This run uses the IHP SG13G2 PDK with a modified .lib file. The gates' delay, capacitance and power values were changed, so the results differ from those of the original IHP SG13G2. The other PDK files (.lef, .gds, wire RC) are unchanged.

[src/rtl/bridge_pkg.sv]
// Shared definitions for the AHB-to-APB bridge: FSM states, HTRANS codes and
// the peripheral address map used by both the slave interface and the controller.
package bridge_pkg;

  typedef enum logic [1:0] {
    ST_IDLE   = 2'b00,
    ST_WWAIT  = 2'b01,
    ST_SETUP  = 2'b10,
    ST_ACCESS = 2'b11
  } apb_state_e;

  localparam logic [1:0] HTRANS_IDLE   = 2'b00;
  localparam logic [1:0] HTRANS_BUSY   = 2'b01;
  localparam logic [1:0] HTRANS_NONSEQ = 2'b10;
  localparam logic [1:0] HTRANS_SEQ    = 2'b11;

  localparam logic [31:0] PERIPH0_BASE = 32'h8000_0000;
  localparam logic [31:0] PERIPH1_BASE = 32'h8400_0000;
  localparam logic [31:0] PERIPH2_BASE = 32'h8800_0000;
  localparam logic [31:0] PERIPH_LIMIT = 32'h8C00_0000;

  function automatic logic in_periph_range(input logic [31:0] addr);
    return (addr >= PERIPH0_BASE) && (addr < PERIPH_LIMIT);
  endfunction

endpackage

[src/rtl/apb_controller.sv]
// APB sequencing FSM for the AHB-to-APB bridge: one transfer at a time,
// SETUP/ACCESS phases with PREADY wait states, Hreadyout back to the master.
module apb_controller
  import bridge_pkg::*;
#(
  parameter int AW = 32,
  parameter int DW = 32
) (
  input  logic          Hclk,
  input  logic          Hresetn,
  input  logic          valid,
  input  logic [AW-1:0] Haddr,
  input  logic          Hwritereg,
  input  logic [2:0]    tempselx,
  input  logic [DW-1:0] Hwdata,
  input  logic          Pready,
  output logic          Hreadyout,
  output logic [2:0]    Pselx,
  output logic          Penable,
  output logic          Pwrite,
  output logic [AW-1:0] Paddr,
  output logic [DW-1:0] Pwdata
);

  apb_state_e    state_q, state_d;
  logic [AW-1:0] cmd_addr_q, cmd_addr_d;
  logic [2:0]    cmd_sel_q, cmd_sel_d;
  logic          cmd_write_q, cmd_write_d;
  logic [DW-1:0] cmd_wdata_q, cmd_wdata_d;
  logic          accept;

  always_comb begin
    Hreadyout = 1'b0;
    case (state_q)
      ST_IDLE:   Hreadyout = 1'b1;
      ST_ACCESS: Hreadyout = Pready;
      default:   Hreadyout = 1'b0;
    endcase
  end

  // Acceptance is only possible in IDLE or in the last ACCESS cycle.
  assign accept = valid & Hreadyout;

  always_comb begin
    state_d     = state_q;
    cmd_addr_d  = cmd_addr_q;
    cmd_sel_d   = cmd_sel_q;
    cmd_write_d = cmd_write_q;
    cmd_wdata_d = cmd_wdata_q;

    if (accept) begin
      cmd_addr_d  = Haddr;
      cmd_sel_d   = tempselx;
      cmd_write_d = Hwritereg;
    end

    case (state_q)
      ST_IDLE: begin
        if (accept) state_d = Hwritereg ? ST_WWAIT : ST_SETUP;
      end
      ST_WWAIT: begin
        cmd_wdata_d = Hwdata;
        state_d     = ST_SETUP;
      end
      ST_SETUP: state_d = ST_ACCESS;
      ST_ACCESS: begin
        if (Pready) begin
          if (accept) state_d = Hwritereg ? ST_WWAIT : ST_SETUP;
          else        state_d = ST_IDLE;
        end
      end
      default: state_d = ST_IDLE;
    endcase
  end

  always_ff @(posedge Hclk or negedge Hresetn) begin
    if (!Hresetn) begin
      state_q     <= ST_IDLE;
      cmd_addr_q  <= '0;
      cmd_sel_q   <= '0;
      cmd_write_q <= 1'b0;
      cmd_wdata_q <= '0;
    end else begin
      state_q     <= state_d;
      cmd_addr_q  <= cmd_addr_d;
      cmd_sel_q   <= cmd_sel_d;
      cmd_write_q <= cmd_write_d;
      cmd_wdata_q <= cmd_wdata_d;
    end
  end

  assign Pselx   = ((state_q == ST_SETUP) || (state_q == ST_ACCESS)) ? cmd_sel_q : 3'b000;
  assign Penable = (state_q == ST_ACCESS);
  assign Pwrite  = cmd_write_q;
  assign Paddr   = cmd_addr_q;
  assign Pwdata  = cmd_wdata_q;

endmodule

[config.mk]
export PLATFORM = ihp-sg13g2
export DESIGN_NAME = apb_controller
export DESIGN_NICKNAME = d
export VERILOG_FILES = /design/src/rtl/bridge_pkg.sv /design/src/rtl/apb_controller.sv
export SDC_FILE = /design/constraint.sdc
export NUM_CORES = 1
export LEC_CHECK = 0
export BUFFER_PORTS_ARGS = -buffer_cell sg13g2_buf_2
export CORE_MARGIN = 18
export CORE_UTILIZATION = 36
export CTS_BUF_LIST = sg13g2_buf_2
export CTS_CLUSTER_DIAMETER = 150
export DETAILED_ROUTE_END_ITERATION = 12
export LIB_FILES = /design/modified/sg13g2_stdcell_typ_1p20V_25C.lib
export MAX_ROUTING_LAYER = Metal4
export PLACE_DENSITY = 0.7
export SYNTH_ARGS = -nofsm -noshare
export SYNTH_HDL_FRONTEND = slang
export SYNTH_SLANG_ARGS = --single-unit
[constraint.sdc]
create_clock -name Hclk -period 1.27 [get_ports Hclk]
set_input_delay 0.0635 -clock Hclk [delete_from_list [all_inputs] [get_ports Hclk]]
set_output_delay 0.0635 -clock Hclk [all_outputs]
set_load 0.01 [all_outputs]
[ihp-sg13g2_excerpts/config.mk]
# Some lines of ihp-sg13g2/config.mk
# The design's config.mk overrides what is set with ?=.
export DONT_USE_CELLS += \
sg13g2_lgcp_1 \
sg13g2_sighold \
sg13g2_slgcp_1 \
sg13g2_dfrbp_2
export MIN_ROUTING_LAYER    ?= Metal2
export MAX_ROUTING_LAYER    ?= Metal5
[ihp-sg13g2_excerpts/tech.lef]
# Some lines of ihp-sg13g2/lef/sg13g2_tech.lef
LAYER Metal1
  TYPE ROUTING ;
  DIRECTION HORIZONTAL ;
  PITCH 0.42 ;
  WIDTH 0.16 ;
END Metal1
LAYER Metal2
  TYPE ROUTING ;
  DIRECTION VERTICAL ;
  PITCH 0.48 ;
  WIDTH 0.20 ;
END Metal2
LAYER Metal3
  TYPE ROUTING ;
  DIRECTION HORIZONTAL ;
  PITCH 0.42 ;
  WIDTH 0.20 ;
END Metal3
LAYER Metal4
  TYPE ROUTING ;
  DIRECTION VERTICAL ;
  PITCH 0.48 ;
  WIDTH 0.20 ;
END Metal4
LAYER Metal5
  TYPE ROUTING ;
  DIRECTION HORIZONTAL ;
  PITCH 0.42 ;
  WIDTH 0.20 ;
END Metal5
# Some lines of ihp-sg13g2/lef/sg13g2_stdcell.lef
SITE CoreSite
  CLASS CORE ;
  SIZE 0.48 BY 3.78 ;
END CoreSite
[ihp-sg13g2_excerpts/setRC.tcl]
# Some lines of ihp-sg13g2/setRC.tcl
# kohm/um and pF/um, for estimates until the routed wires are extracted.
set_layer_rc -layer Metal2 -resistance 2.53519E-03 -capacitance 1.69121E-04
set_layer_rc -layer Metal3 -resistance 1.54329E-03 -capacitance 1.82832E-04
set_layer_rc -layer Metal4 -resistance 6.31424E-04 -capacitance 1.66454E-04
set_layer_rc -layer Metal5 -resistance 6.84051E-04 -capacitance 8.57431E-05
set_wire_rc -signal -resistance 2.07259E-03 -capacitance 1.73072E-04
set_wire_rc -clock -resistance 2.48603E-03 -capacitance 1.44812E-04
[ihp-sg13g2_excerpts/modified/cells.lib]
/* Modified .lib (not the original IHP SG13G2 values) */
/* An excerpt, not the whole library; the values are the modified ones that the flow read. It holds,
   for a selection of cell families, the type with the most instances after synthesis of run 1. Some
   cells of the worst setup path after synthesis of run 1 are included. Some of that path's arcs
   have their delay table, with only the index points near the path's slews and loads. Of an arc's
   conditions, only those that set its delay on the path are kept. The other tables are samples, cut
   to their first index points. Other cells, attributes and tables are omitted. */
/* /design/modified/sg13g2_stdcell_typ_1p20V_25C.lib (modified) */
library (sg13g2_stdcell_typ_1p20V_25C) {
  delay_model : table_lookup;
  capacitive_load_unit (1,pf);
  leakage_power_unit : "1pW";
  time_unit : "1ns";
  voltage_unit : "1V";
  input_threshold_pct_fall : 50;
  input_threshold_pct_rise : 50;
  nom_voltage : 1.2;
  output_threshold_pct_fall : 50;
  output_threshold_pct_rise : 50;
  slew_lower_threshold_pct_fall : 20;
  slew_lower_threshold_pct_rise : 20;
  slew_upper_threshold_pct_fall : 80;
  slew_upper_threshold_pct_rise : 80;
  power_lut_template (POWER_7x7ds1) {
    variable_1 : input_transition_time;
    variable_2 : total_output_net_capacitance;
  }
  lu_table_template (TIMING_DELAY_7x7ds1) {
    variable_1 : input_net_transition;
    variable_2 : total_output_net_capacitance;
  }
  power_lut_template (passive_POWER_7x1ds1) {
    variable_1 : input_transition_time;
  }
  cell (sg13g2_a21o_2) {
    area : 14.5152;
    cell_leakage_power : 298.304;
    pin (X) {
      direction : "output";
      function : "((A1*A2)+B1)";
      max_capacitance : 0.6;
      timing () {
        related_pin : "A1";
        timing_sense : positive_unate;
        timing_type : combinational;
        cell_rise (TIMING_DELAY_7x7ds1) {
          index_1 ("0.0186, 0.0966, 0.174");
          index_2 ("0.001, 0.0468");
          values ( \
            "0.107966, 0.204678", \
            "0.155014, 0.252461", \
            "0.1891, 0.28834" \
          );
        }
      }
    }
    pin (A1) {
      direction : "input";
      capacitance : 0.00301468;
    }
    pin (A2) {
      direction : "input";
      capacitance : 0.00300808;
    }
    pin (B1) {
      direction : "input";
      capacitance : 0.00285847;
    }
  }
  cell (sg13g2_and3_1) {
    area : 12.7008;
    cell_leakage_power : 236.126;
    pin (X) {
      direction : "output";
      function : "(A*B*C)";
      max_capacitance : 0.3;
      timing () {
        related_pin : "C";
        timing_sense : positive_unate;
        timing_type : combinational;
        cell_fall (TIMING_DELAY_7x7ds1) {
          index_1 ("0.0186, 0.0966, 0.174");
          index_2 ("0.001, 0.0234, 0.039");
          values ( \
            "0.0850235, 0.157204, 0.200695", \
            "0.132346, 0.20541, 0.24907", \
            "0.164417, 0.239171, 0.282932" \
          );
        }
      }
    }
    pin (A) {
      direction : "input";
      capacitance : 0.00225679;
    }
    pin (B) {
      direction : "input";
      capacitance : 0.00223782;
    }
    pin (C) {
      direction : "input";
      capacitance : 0.00224501;
    }
  }
  cell (sg13g2_buf_1) {
    area : 7.2576;
    cell_leakage_power : 202.983;
    pin (X) {
      direction : "output";
      function : "A";
      max_capacitance : 0.3;
    }
    pin (A) {
      direction : "input";
      capacitance : 0.00203705;
    }
  }
  cell (sg13g2_buf_16) {
    area : 45.36;
    pin (X) {
      direction : "output";
      function : "A";
      max_capacitance : 4.8;
      timing () {
        related_pin : "A";
        timing_sense : positive_unate;
        timing_type : combinational;
        cell_rise (TIMING_DELAY_7x7ds1) {
          index_1 ("0.0186, 0.0966");
          index_2 ("0.001, 0.3744, 0.624");
          values ( \
            "0.0604472, 0.140337, 0.187923", \
            "0.101099, 0.182278, 0.229764" \
          );
        }
      }
    }
    pin (A) {
      direction : "input";
      capacitance : 0.0153449;
    }
  }
  cell (sg13g2_dfrbpq_1) {
    area : 48.9888;
    cell_leakage_power : 1194.61;
    pin (Q) {
      direction : "output";
      function : "IQ";
      max_capacitance : 0.3;
      timing () {
        related_pin : "CLK";
        timing_sense : non_unate;
        timing_type : rising_edge;
        cell_rise (TIMING_DELAY_7x7ds1) {
          index_1 ("0.0186, 0.0966, 0.174");
          index_2 ("0.001, 0.0234");
          values ( \
            "0.236031, 0.33455", \
            "0.292763, 0.39215", \
            "0.331524, 0.430727" \
          );
        }
      }
    }
    pin (CLK) {
      direction : "input";
      capacitance : 0.00202187;
      internal_power () {
        rise_power (passive_POWER_7x1ds1) {
          index_1 ("0.0186, 0.0966");
          values ( \
            "0.00994212, 0.00959445" \
          );
        }
      }
    }
    pin (D) {
      direction : "input";
      capacitance : 0.00103632;
    }
    pin (RESET_B) {
      direction : "input";
      capacitance : 0.00371326;
    }
    ff (IQ,IQN) {
      clear : "RESET_B'";
      clocked_on : "CLK";
      next_state : "D";
    }
  }
  cell (sg13g2_inv_4) {
    area : 10.8864;
    cell_leakage_power : 571.79;
    pin (Y) {
      direction : "output";
      function : "!(A)";
      max_capacitance : 1.2;
      timing () {
        related_pin : "A";
        timing_sense : negative_unate;
        timing_type : combinational;
        cell_rise (TIMING_DELAY_7x7ds1) {
          index_1 ("0.0186, 0.0966, 0.174");
          index_2 ("0.001, 0.0936");
          values ( \
            "0.0282399, 0.142652", \
            "0.0525015, 0.214333", \
            "0.0641708, 0.270975" \
          );
        }
      }
    }
    pin (A) {
      direction : "input";
      capacitance : 0.0081914;
    }
  }
  cell (sg13g2_mux2_1) {
    area : 18.144;
    cell_leakage_power : 317.777;
    pin (X) {
      direction : "output";
      function : "(!S*A0)+(S*A1)";
      max_capacitance : 0.3;
      timing () {
        related_pin : "A0";
        timing_sense : positive_unate;
        timing_type : combinational;
        cell_rise (TIMING_DELAY_7x7ds1) {
          index_1 ("0.0186, 0.0966");
          index_2 ("0.001, 0.0234, 0.039");
          values ( \
            "0.0738744, 0.139909, 0.181417", \
            "0.107082, 0.173428, 0.215026" \
          );
        }
      }
      internal_power () {
        related_pin : "S";
        rise_power (POWER_7x7ds1) {
          index_1 ("0.0186, 0.0966");
          index_2 ("0.001, 0.0234, 0.039");
          values ( \
            "0.0102568, 0.0106868, 0.0107179", \
            "0.0101535, 0.0105618, 0.0106278" \
          );
        }
      }
    }
    pin (A0) {
      direction : "input";
      capacitance : 0.00311422;
    }
    pin (A1) {
      direction : "input";
      capacitance : 0.00323076;
    }
    pin (S) {
      direction : "input";
      capacitance : 0.00565635;
    }
  }
  cell (sg13g2_nand2_1) {
    area : 7.2576;
    cell_leakage_power : 159.241;
    pin (Y) {
      direction : "output";
      function : "!(A*B)";
      max_capacitance : 0.3;
      timing () {
        related_pin : "A";
        timing_sense : negative_unate;
        timing_type : combinational;
        cell_rise (TIMING_DELAY_7x7ds1) {
          index_1 ("0.0186, 0.0966, 0.174");
          index_2 ("0.001, 0.0234, 0.039");
          values ( \
            "0.0283975, 0.108575, 0.16262", \
            "0.054632, 0.161891, 0.217864", \
            "0.0677241, 0.204135, 0.266792" \
          );
        }
      }
    }
    pin (A) {
      direction : "input";
      capacitance : 0.0026262;
    }
    pin (B) {
      direction : "input";
      capacitance : 0.00271009;
    }
  }
  cell (sg13g2_nor2_1) {
    area : 7.2576;
    cell_leakage_power : 114.434;
    pin (Y) {
      direction : "output";
      function : "!(A+B)";
      max_capacitance : 0.3;
      internal_power () {
        related_pin : "B";
        rise_power (POWER_7x7ds1) {
          index_1 ("0.0186, 0.0966");
          index_2 ("0.001, 0.0234, 0.039");
          values ( \
            "0.00264085, 0.00313479, 0.00313775", \
            "0.00254223, 0.00283533, 0.00287733" \
          );
        }
      }
    }
    pin (A) {
      direction : "input";
      capacitance : 0.00273661;
    }
    pin (B) {
      direction : "input";
      capacitance : 0.00262715;
    }
  }
  cell (sg13g2_nor4_2) {
    area : 21.7728;
    pin (Y) {
      direction : "output";
      function : "!(A+B+C+D)";
      max_capacitance : 0.6;
      timing () {
        related_pin : "A";
        timing_sense : negative_unate;
        timing_type : combinational;
        cell_rise (TIMING_DELAY_7x7ds1) {
          index_1 ("0.0186, 0.0966");
          index_2 ("0.001, 0.0468, 0.078");
          values ( \
            "0.10898, 0.378392, 0.559084", \
            "0.133927, 0.403878, 0.585219" \
          );
        }
      }
    }
    pin (A) {
      direction : "input";
      capacitance : 0.00518299;
    }
    pin (B) {
      direction : "input";
      capacitance : 0.00514544;
    }
    pin (C) {
      direction : "input";
      capacitance : 0.00510485;
    }
    pin (D) {
      direction : "input";
      capacitance : 0.00498057;
    }
  }
  cell (sg13g2_o21ai_1) {
    area : 9.072;
    cell_leakage_power : 272.276;
    pin (Y) {
      direction : "output";
      function : "!((A1+A2)*B1)";
      max_capacitance : 0.3;
      timing () {
        related_pin : "B1";
        timing_sense : negative_unate;
        timing_type : combinational;
        when : "(!A1 * A2)";
        cell_fall (TIMING_DELAY_7x7ds1) {
          index_1 ("0.0186, 0.0966");
          index_2 ("0.001, 0.0234");
          values ( \
            "0.0314485, 0.129184", \
            "0.0528583, 0.169852" \
          );
        }
      }
    }
    pin (A1) {
      direction : "input";
      capacitance : 0.00367499;
    }
    pin (A2) {
      direction : "input";
      capacitance : 0.00364125;
    }
    pin (B1) {
      direction : "input";
      capacitance : 0.0034985;
    }
  }
}
(results with the modified .lib)
# [Word-level counts from Yosys, hierarchy flattened]
# Cells that the tools add are included.
# Widths: inputs -> output; s select.
[word_totals] inputBits=72 output_inout_bits=70 word_cells=21 ff_bits=70
[classes] eq_ne=5 n_reduce_logical=3 mux=7 bitwise_logic=1
[ops] op="$mux 2" n=4
[ops] op="$pmux 2 s4" n=1
[ops] op="$eq 2x2->1 const B" n=2
[ops] op="$ne 2x2->1 const B" n=2
[ops] op="$mux 3" n=1
[ops] op="$eq 2x1->1 const B" n=1
[ops] op="$logic_not 2->1" n=1
[ops] op="$pmux 1 s2" n=1
[ops] op="$reduce_and 2->1" n=1
[ops] op="$and 1x1->1" n=1
[ops] op="$logic_or 1x1->1" n=1

# [Longest topological paths before layout]
# Gate-level depths: netlist of run 1.
[logic_depth] depth_word=6 ltp_mapped=7

# [Least setup slack after synthesis of run 1]
# OpenSTA, ideal clock, no wires.
[synth_path] path_type="reg-to-reg" from="register state_q[1]" to="register cmd_addr_q[16], in the netlist Paddr[16]" arrival_ps=919 stages_incl_launch_ff=8 slack_ps=150 synth_period_minus_slack_ps=1120 path_buffers=3 path_cell_list="dfrbpq_1 buf_8 and2_1 buf_8 buf_16 o21ai_1 and3_1 nor4_2"
[synth_via] elab_chain_cells=3 elab_cells_between_ends=4 cone_classes="1 x eq/ne; 1 x mux; 1 x bitwise; 1 x reduce/logical"
[synth_lines] item="from (decl)" line_no="apb_controller.sv:25" rtl="apb_state_e state_q, state_d;"
[synth_lines] item="from (signal assigned)" line_no="apb_controller.sv:84" rtl="state_q <= state_d;"
[synth_lines] item="$eq 2x2->1 or $logic_not 2->1 (tied branches)" line_no="apb_controller.sv:34" rtl="case (state_q)"
[synth_lines] item="$pmux 1 s2 (*)" line_no="apb_controller.sv:34"
[synth_lines] item="$and 1x1->1 (*)" line_no="apb_controller.sv:42" rtl="assign accept = valid & Hreadyout;"
[synth_lines] item="to (signal assigned)" line_no="apb_controller.sv:85" rtl="cmd_addr_q <= cmd_addr_d;"
[synth_lines] item="to (decl)" line_no="apb_controller.sv:26" rtl="logic [AW-1:0] cmd_addr_q, cmd_addr_d;"
# Mark *: on every way between the ends. The rest lies on a longest branch, timed or not.
# A chain may end at the register's enable or synchronous reset.

# [Worst setup path after layout of run 1]
[layout_path] from="register state_q[1]" to="register cmd_addr_q[14], in the netlist Paddr[14]"
# Same word-level chain as after synthesis.

# [The excerpt's cells in the synthesized netlist of run 1]
[synth_cell_usage] cell_type="nor2_1" n=72 total_area_um2=522.5
[synth_cell_usage] cell_type="dfrbpq_1" n=70 total_area_um2=3429.2
[synth_cell_usage] cell_type="o21ai_1" n=37 total_area_um2=335.7
[synth_cell_usage] cell_type="nand2_1" n=37 total_area_um2=268.5
[synth_cell_usage] cell_type="and3_1" n=35 total_area_um2=444.5
[synth_cell_usage] cell_type="mux2_1" n=32 total_area_um2=580.6
[synth_cell_usage] cell_type="nor4_2" n=30 total_area_um2=653.2
[synth_cell_usage] cell_type="buf_1" n=22 total_area_um2=159.7
[synth_cell_usage] cell_type="buf_16" n=3 total_area_um2=136.1
[synth_cell_usage] cell_type="a21o_2" n=1 total_area_um2=14.5
[synth_cell_usage] cell_type="inv_4" n=1 total_area_um2=10.9
[synth_cell_usage] cell_type="other types (12)" n=67 total_area_um2=754.8
[synth_cell_usage] cell_type="total" n=407 total_area_um2=7310.2

# [Cell delays on the worst setup path before layout of run 1]
# OpenSTA, ideal clock, no wires.
[synth_path_start] path_type="reg-to-reg" launch_clock_arrival_ns=0.0000
[synth_path_arcs] cell_type="dfrbpq_1" arc="CLK to Q" edge_in_out="rise to rise" input_slew_ns=0.0000 fanout=1 load_pF=0.0078 cell_delay_ns=0.2525
[synth_path_arcs] cell_type="buf_8" arc="A to X" edge_in_out="rise to rise" input_slew_ns=0.0655 fanout=9 load_pF=0.0239 cell_delay_ns=0.0947
[synth_path_arcs] cell_type="and2_1" arc="A to X" edge_in_out="rise to rise" input_slew_ns=0.0298 fanout=1 load_pF=0.0078 cell_delay_ns=0.1131
[synth_path_arcs] cell_type="buf_8" arc="A to X" edge_in_out="rise to rise" input_slew_ns=0.0559 fanout=9 load_pF=0.0678 cell_delay_ns=0.1083
[synth_path_arcs] cell_type="buf_16" arc="A to X" edge_in_out="rise to rise" input_slew_ns=0.0518 fanout=10 load_pF=0.0360 cell_delay_ns=0.0853
[synth_path_arcs] cell_type="o21ai_1" arc="B1 to Y" edge_in_out="rise to fall" input_slew_ns=0.0264 fanout=1 load_pF=0.0022 cell_delay_ns=0.0389
[synth_path_arcs] cell_type="and3_1" arc="C to X" edge_in_out="fall to fall" input_slew_ns=0.0389 fanout=1 load_pF=0.0052 cell_delay_ns=0.1110
[synth_path_arcs] cell_type="nor4_2" arc="A to Y" edge_in_out="fall to rise" input_slew_ns=0.0367 fanout=1 load_pF=0.0010 cell_delay_ns=0.1149
[synth_path_end] arrival_ns=0.9188 required_ns=1.0690 slack_ns=0.1502

(results with the modified .lib)
==> summary.txt, run 1 <==
Route
  • DR WL/cell: 29.29 um
  • Detail Route Antenna Nets: 0
  • Vias per cell: 5.955
  • Pre-antenna DRT Iters: 4
  • DRC: 0
  • Routed vias: 3,972
  • Initial DRC count: 181
  • Routed Wire Length: 19,530 um

Worst hold path
  • Worst hold path stage count: 3
  • Min-delay worst type: in -> reg
  • HP Start: Haddr[12]

Setup path
  • Setup crit end kind: flip-flop
  • Critical path arrival: 1.39 ns
  • CP max FO: 5
  • Startpoint Class: flip-flop
  • CP required: 1.40 ns
  • Setup crit start: state_q[1]
  • Crit Path Category: reg -> reg
  • Worst r2r path cells: 6
  • Worst r2r src: state_q[1]

GRT
  • Total global routing overflow: 0
  • Initial antenna violation count: 0
  • Grt Metal3 use: 12.51%
  • Pin count of the biggest net entering global routing: 17
  • Vias in the first global route: 4,075
  • First-pass GRT wire length: 28,860 um
  • GR Util Metal2: 20.25%
  • Global route hottest layer: Metal2
  • GRT Util Overall: 11.06%
  • Grt Metal4 use: 0%

Synth
  • Yosys warnings: 1
  • Post-synthesis register bit count: 70
  • Synth Cell Area: 7310 um^2
  • Top FF cell, synth: dfrbpq_1
  • Sequential area share after synthesis: 46.91%
  • Post-Syn Nets: 479
  • Unique masters post-synth: 23
  • Syn Inst Count: 407
  • Mean Syn Cell Area: 17.96 um^2

Outcome
  • Outcome: complete, but fails checks
  • Failing checks: max-fanout violations

Die
  • Die height: 178.5 um
  • Number of I/O pins: 142
  • # rows: 37
  • Die footprint: 31,860 um^2
  • Tap cells: 0
  • Die span in x: 178.5 um
  • Starting density of the core: 36.79%
  • CORE AREA: 19,870 um^2

Clock tree
  • Clk sinks: 70
  • Clk slew on worst S/H paths: 0.07 ns
  • TritonCTS buffer count: 17
  • Worst skew pair latency: 0.33 ns
  • H-tree depth: 4
  • Max Root-Sink Buffers: 2
  • CTS Root Cell: buf_2
  • TritonCTS clock tree: built

STA
  • Fmax: 795.9 MHz
  • Final min period: 1.256 ns
  • Tightest Pin Transition: 0.2208 ns
  • Max-fanout violation count: 1
  • Hold Vio Cnt, Final: 0
  • Final period util: 98.93%
  • RSZ-0062 raised after global routing: true
  • Clk_skew: 0.008799 ns
  • Max-slew violations: 0
  • Final setup fails: 0
  • Rel. slew slack: 91.19%

Power and ir drop
  • Peak supply drop: 13,010 uV
  • LEAKAGE: 1204 nW
  • Tot Pwr: 9.455 mW
  • Cell Pwr Density: 936.5 nW/um^2

Placed design
  • Placer Congestion: 0.6537
  • Cell Area, Placed: 8863 um^2
  • Placed cell count: 589
  • HPWL after DPL: 14,290 um
  • Port Buffers: 141

Layout
  • Ant. Diodes: 0
  • P&R area growth vs syn: 38.10%
  • Most common cell after layout, fill and taps aside: buf_2
  • Core Util, Final: 50.80%
  • Non-Filler Instances: 667
  • Layout cell share with drive strength beyond 1: 37.78%
  • Commonest cells after routing, fill and taps aside: buf_2, nor2_1, dfrbpq_1
  • FILL cells: 1,113
  • Post-route cell area: 10,100 um^2
  • Post-layout nets: 731

Flow run
  • MaxCap Viol Count: 0
## synthesized netlist by cell type (3+ instances only)
| library cell | number | area [um^2] |
|---|---|---|
| and2_1 | 5 | 45.36 |
| and3_1 | 35 | 444.5 |
| buf_1 | 22 | 159.7 |
| buf_16 | 3 | 136.1 |
| buf_2 | 8 | 72.58 |
| buf_4 | 3 | 43.55 |
| buf_8 | 4 | 94.35 |
| dfrbpq_1 | 70 | 3429 |
| mux2_1 | 32 | 580.6 |
| nand2_1 | 37 | 268.5 |
| nor2_1 | 72 | 522.5 |
| nor4_1 | 40 | 435.5 |
| nor4_2 | 30 | 653.2 |
| o21ai_1 | 37 | 335.7 |
## metal layers
| metal | part of all wire [%] | wire length, um |
|---|---|---|
| Metal5 | 0 | 0 |
| Metal4 | 2.2 | 429 |
| Metal3 | 45 | 8702 |
| Metal2 | 53 | 10400 |
## kinds of logic after synthesis
logic type / count (synthesis) / share of synthesized area [%]
AOI/OAI and AO/OA: 40 / 5.063
buffers and inverters: 42 / 7.148
DFF: 70 / 46.91
muxes: 32 / 7.942
and+or+nand+nor: 223 / 32.94
## where the power goes
group | internal, mW | switching (mW) | total (mW)
registers | 4.02 | 0.510 | 4.53
clock network | 0.219 | 0.459 | 0.679
logic | 2.25 | 2.00 | 4.24
total | 6.49 | 2.97 | 9.45
## repair_timing
action	4_1_cts	5_1_grt
gates resized for setup	11	38
setup buffers	2	4
hold endpoints to repair	42	8
setup endpoints to repair	28	40
hold buffers	38	7
pin swaps	2	17
## final timing paths
kind,end,slack (ns)
worst min-delay path,Paddr[12],0.04
worst max register to register,Paddr[14],0.01
worst min register to register,Pwdata[18],0.43
min in group asynchronous,Pwdata[15],0.39
max in group asynchronous,Paddr[26],0.38
worst max-delay path,Paddr[14],0.01
## layout make-up
type | instances | area (um^2) | area share (%)
sequential | 70 | 3433 | 34.00
timing repair buffer | 273 | 2961 | 29.33
clock inverter | 10 | 54.43 | 0.5392
clock buffer | 17 | 154.2 | 1.528
multi-input combinational | 295 | 3476 | 34.44
inverter | 2 | 16.33 | 0.1618
## registers in the layout, summed over array words and instances, names as in the netlist
signal	count
cmd_sel_q	3
Pwdata	32
state_q	2
Pwrite	1
Paddr	32
## critical path: stages (launching register included)
cell      delay, ns
dfrbpq_2       0.32
and2_2         0.17
buf_8          0.10
buf_1          0.14
o21ai_1        0.07
and3_1         0.13
nor4_2         0.14
## metrics by stage
| stage | setup WS, ns | setup TNS [ns] | hold WS, ns |
|---|---|---|---|
| 2_1_floorplan | 0.1502 | 0 | 0.1659 |
| 3_3_place_gp | 0.004896 | 0 | 0.2748 |
| 3_5_place_dp | -0.04955 | -0.4620 | 0.2620 |
| 4_1_cts | 0.005257 | 0 | 0.005354 |
| 5_1_grt | -0.05025 | -0.2888 | 0.00008313 |
| 6_report | 0.01359 | 0 | 0.04146 |
Power figures use the tool's default switching activity.
==> inputs of run 2 (changes only) <==
--- a/config.mk
+++ b/config.mk
@@ -6,7 +6,7 @@
 export NUM_CORES = 1
 export LEC_CHECK = 0
 export BUFFER_PORTS_ARGS = -buffer_cell sg13g2_buf_2
-export CORE_MARGIN = 18
+export CORE_MARGIN = 22
 export CORE_UTILIZATION = 36
 export CTS_BUF_LIST = sg13g2_buf_2
 export CTS_CLUSTER_DIAMETER = 150
(results with the modified .lib)
==> run 2 against run 1 <==
Net effect: the flow finishes with violations (max-fanout violations, negative setup slack); sequential share of layout area shrank 0.55 points; combinational power grew 0.9%; hold slack lost 0.0078 ns; sequential power is essentially flat; wire length grew 4.5%; maximum frequency shrank 2.2%; utilization grew 0.84 points; first-iteration DRC count grew 42%; flip-flop and latch count is the same; clock skew shrank 0.00054 ns; via count grew 1.6%; final cell count grew 2.1%; critical endpoint is now Pwdata[5]; largest cell class is now registers.
==> summary.txt, run 2 (same netlist as run 1, synthesis figures left out) <==
Die
  • Tap cells: 0 (unchanged)
  • Number of I/O pins: 142 (unchanged)
  • # rows: 37 (unchanged)
  • Die height: 186.5 um (+4.5%)
  • Die footprint: 34,780 um^2 (+9.2%)
  • Die span in x: 186.5 um (+4.5%)
  • CORE AREA: 19,870 um^2 (unchanged)
  • Starting density of the core: 36.79% (unchanged)

Setup path
  • Worst r2r path cells: 6 (unchanged)
  • Worst r2r src: state_q[1]
  • Setup crit start: state_q[1]
  • Worst path most repeated cell: buf_8
  • Worst r2r dst: Pwdata[5]
  • R2R Setup Slk: -0.01 ns (-0.03 ns)
  • CP Cell Sequence: buf_8 -> buf_1 -> nor2b_1 -> buf_8 -> buf_2 -> mux2_1
  • CP required: 1.44 ns (+0.04 ns)
  • CP peak stage delay: 0.32 ns (about the same)
  • Critical path arrival: 1.45 ns (+0.06 ns)
  • Startpoint Class: flip-flop
  • Top cell family by delay on the critical path: buffers and inverters
  • Setup crit end kind: flip-flop
  • Crit Path Category: reg -> reg
  • Cell at the slowest stage of the critical path: dfrbpq_2
  • Worst Setup EP: Pwdata[5]
  • Instance count on the critical path: 6 (unchanged)
  • Worst path bufs/invs: 4 (+2)
  • CP max FO: 8 (+3)

Route
  • DRC: 0 (unchanged)
  • Routed Wire Length: 20,420 um (+4.5%)
  • Vias per cell: 5.925 (-0.50%)
  • Routed vias: 4,035 (+1.6%)
  • Pre-antenna DRT Iters: 4 (unchanged)
  • Initial DRC count: 257 (+42%)
  • Detail Route Antenna Nets: 0 (unchanged)
  • DR WL/cell: 29.98 um (+2.4%)

Layout
  • Post-layout nets: 745 (+1.9%)
  • Multi-input gate area: 3407 um^2 (-2.0%)
  • Most common cell after layout, fill and taps aside: buf_2
  • Commonest cells after routing, fill and taps aside: buf_2, nor2_1, dfrbpq_1
  • Post-route cell area: 10,260 um^2 (+1.7%)
  • FILL cells: 1,110 (-0.27%)
  • P&R area growth vs syn: 40.38%
  • Ant. Diodes: 0 (unchanged)
  • Layout cell share with drive strength beyond 1: 34.95% (-2.8 points)
  • Core Util, Final: 51.64% (+0.84 points)
  • FF/Latch Area: 3433 um^2 (unchanged)

Clock tree
  • H-tree depth: 4 (unchanged)
  • Max Root-Sink Buffers: 2 (unchanged)
  • Clk slew on worst S/H paths: 0.07 ns (about the same)
  • Clk sinks: 70 (unchanged)
  • TritonCTS buffer count: 17 (unchanged)
  • TritonCTS clock tree: built
  • CTS Root Cell: buf_2
  • Worst skew pair latency: 0.34 ns (about the same)

STA
  • Hold slack: 0.03366 ns (-0.007793 ns)
  • Hold Vio Cnt, Final: 0 (unchanged)
  • Tightest Pin Transition: 0.2362 ns (+0.01539 ns)
  • RSZ-0062 raised after global routing: true
  • Clk_skew: 0.008257 ns (-0.0005421 ns)
  • Max-fanout violation count: 1 (unchanged)
  • Fmax: 778.6 MHz (-2.2%)
  • Final WS setup: -0.01436 ns (-0.02794 ns)
  • Rel. slew slack: 90.58% (-0.61 points)
  • Final period util: 101.1% (+2.2 points)
  • Max-slew violations: 0 (unchanged)
  • Final min period: 1.284 ns (+0.02794 ns)
  • Final setup fails: 4 (+4)

Power and ir drop
  • Peak supply drop: 11,340 uV (-13%)
  • Cell Pwr Density: 924.5 nW/um^2 (-1.3%)
  • Clk pwr share: 7.1% (about the same)
  • Combinational Power Share: 45.2% (+0.3 points)
  • Net Sw Frac: 31.36% (about the same)
  • Tot Pwr: 9.488 mW (+0.35%)
  • Internal cell power: 6.511 mW (+0.37%)
  • Sw Pwr: 2.975 mW (+0.32%)
  • Reg power frac: 47.8% (about the same)
  • LEAKAGE: 1195 nW (-0.77%)

Flow run
  • MaxCap Viol Count: 0 (unchanged)

GRT
  • Pin count of the biggest net entering global routing: 17 (unchanged)
  • Vias in the first global route: 3,942 (-3.3%)
  • Initial antenna violation count: 0 (unchanged)
  • Total global routing overflow: 0 (unchanged)
  • First-pass GRT wire length: 29,170 um (+1.1%)
  • GRT Util Overall: 10.48% (-0.58 points)

Placed design
  • HPWL after DPL: 14,610 um (+2.2%)
  • Cell Area, Placed: 8833 um^2 (-0.35%)
  • Placer Congestion: 0.6591 (+0.83%)
  • Port Buffers: 141 (unchanged)

Outcome
  • Outcome: complete, but fails checks
  • Failing checks: max-fanout violations, negative setup slack

Worst hold path
  • Min-delay worst type: in -> reg
  • HP Start: Haddr[31]
-- run 2: cell types whose count changed in the layout (fill, tap and decap cells not counted) --
cell | before | now
nand2_1 | 20 | 33
nand2_2 | 18 | 5
dlygate4sd3_1 | 45 | 57
buf_8 | 15 | 17
nor4_1 | 35 | 37
nor4_2 | 35 | 33
buf_1 | 51 | 52
buf_4 | 6 | 5
-- run 2: worst min path at each step --
| stage | to | cells past startpoint | slack (ns) |
|---|---|---|---|
| after floorplan | state_q[1] | 1 | 0.17 |
| after global placement | Pwdata[22] | 2 | 0.28 |
| after detailed placement | Pwdata[23] | 2 | 0.28 |
| after CTS | Paddr[29] | 3 | 0.0008 |
| after global routing | cmd_sel_q[0] | 3 | 0.0007 |
| final | Paddr[31] | 3 | 0.03 |
-- run 2: timing repair --
item,in CTS,in global routing
setup endpoints to repair,4,33
pin swaps,0,10
setup buffers,2,9
hold buffers,40,17
resized for setup,10,25
endpoints found under the hold margin,44,18
-- run 2: stage by stage --
step	std cells	setup TNS, ns	setup slack, ns
global placement	586	0	0.08770
detailed placement	586	0	0.03472
CTS	655	-0.09787	-0.01658
finish	681	-0.02125	-0.01436
global route	681	-0.8323	-0.05411
floorplan	407	0	0.1502
-- run 2: power groups by stage --
stage / combinational, mW / sequential, mW / clock [mW]
3_3_place_gp: 3.86 / 4.50 / 0
4_1_cts: 4.09 / 4.51 / 0.695
2_1_floorplan: 2.37 / 4.64 / 0
5_1_grt: 4.65 / 4.62 / 0.783
6_report: 4.28 / 4.53 / 0.672
3_5_place_dp: 3.95 / 4.55 / 0
-- run 2: routing by layer --
metal   track usage [%]  wire length, um
Metal2            19.50            11030
Metal5                -                0
Metal4          0.06591              494
Metal3            11.56             8896
-- run 2: tightest hold or removal path: stages --
cell and delay (ns):
buf_2 0.07, nor4_1 0.13, nor4_2 0.07
-- run 2: layout make-up --
class / instances / area share, %
inverter: 2 / 0.1591
clock buffer: 17 / 1.503
timing repair buffer: 287 / 31.15
multi-input combinational: 295 / 33.20
clock inverter: 10 / 0.5304
sequential: 70 / 33.45
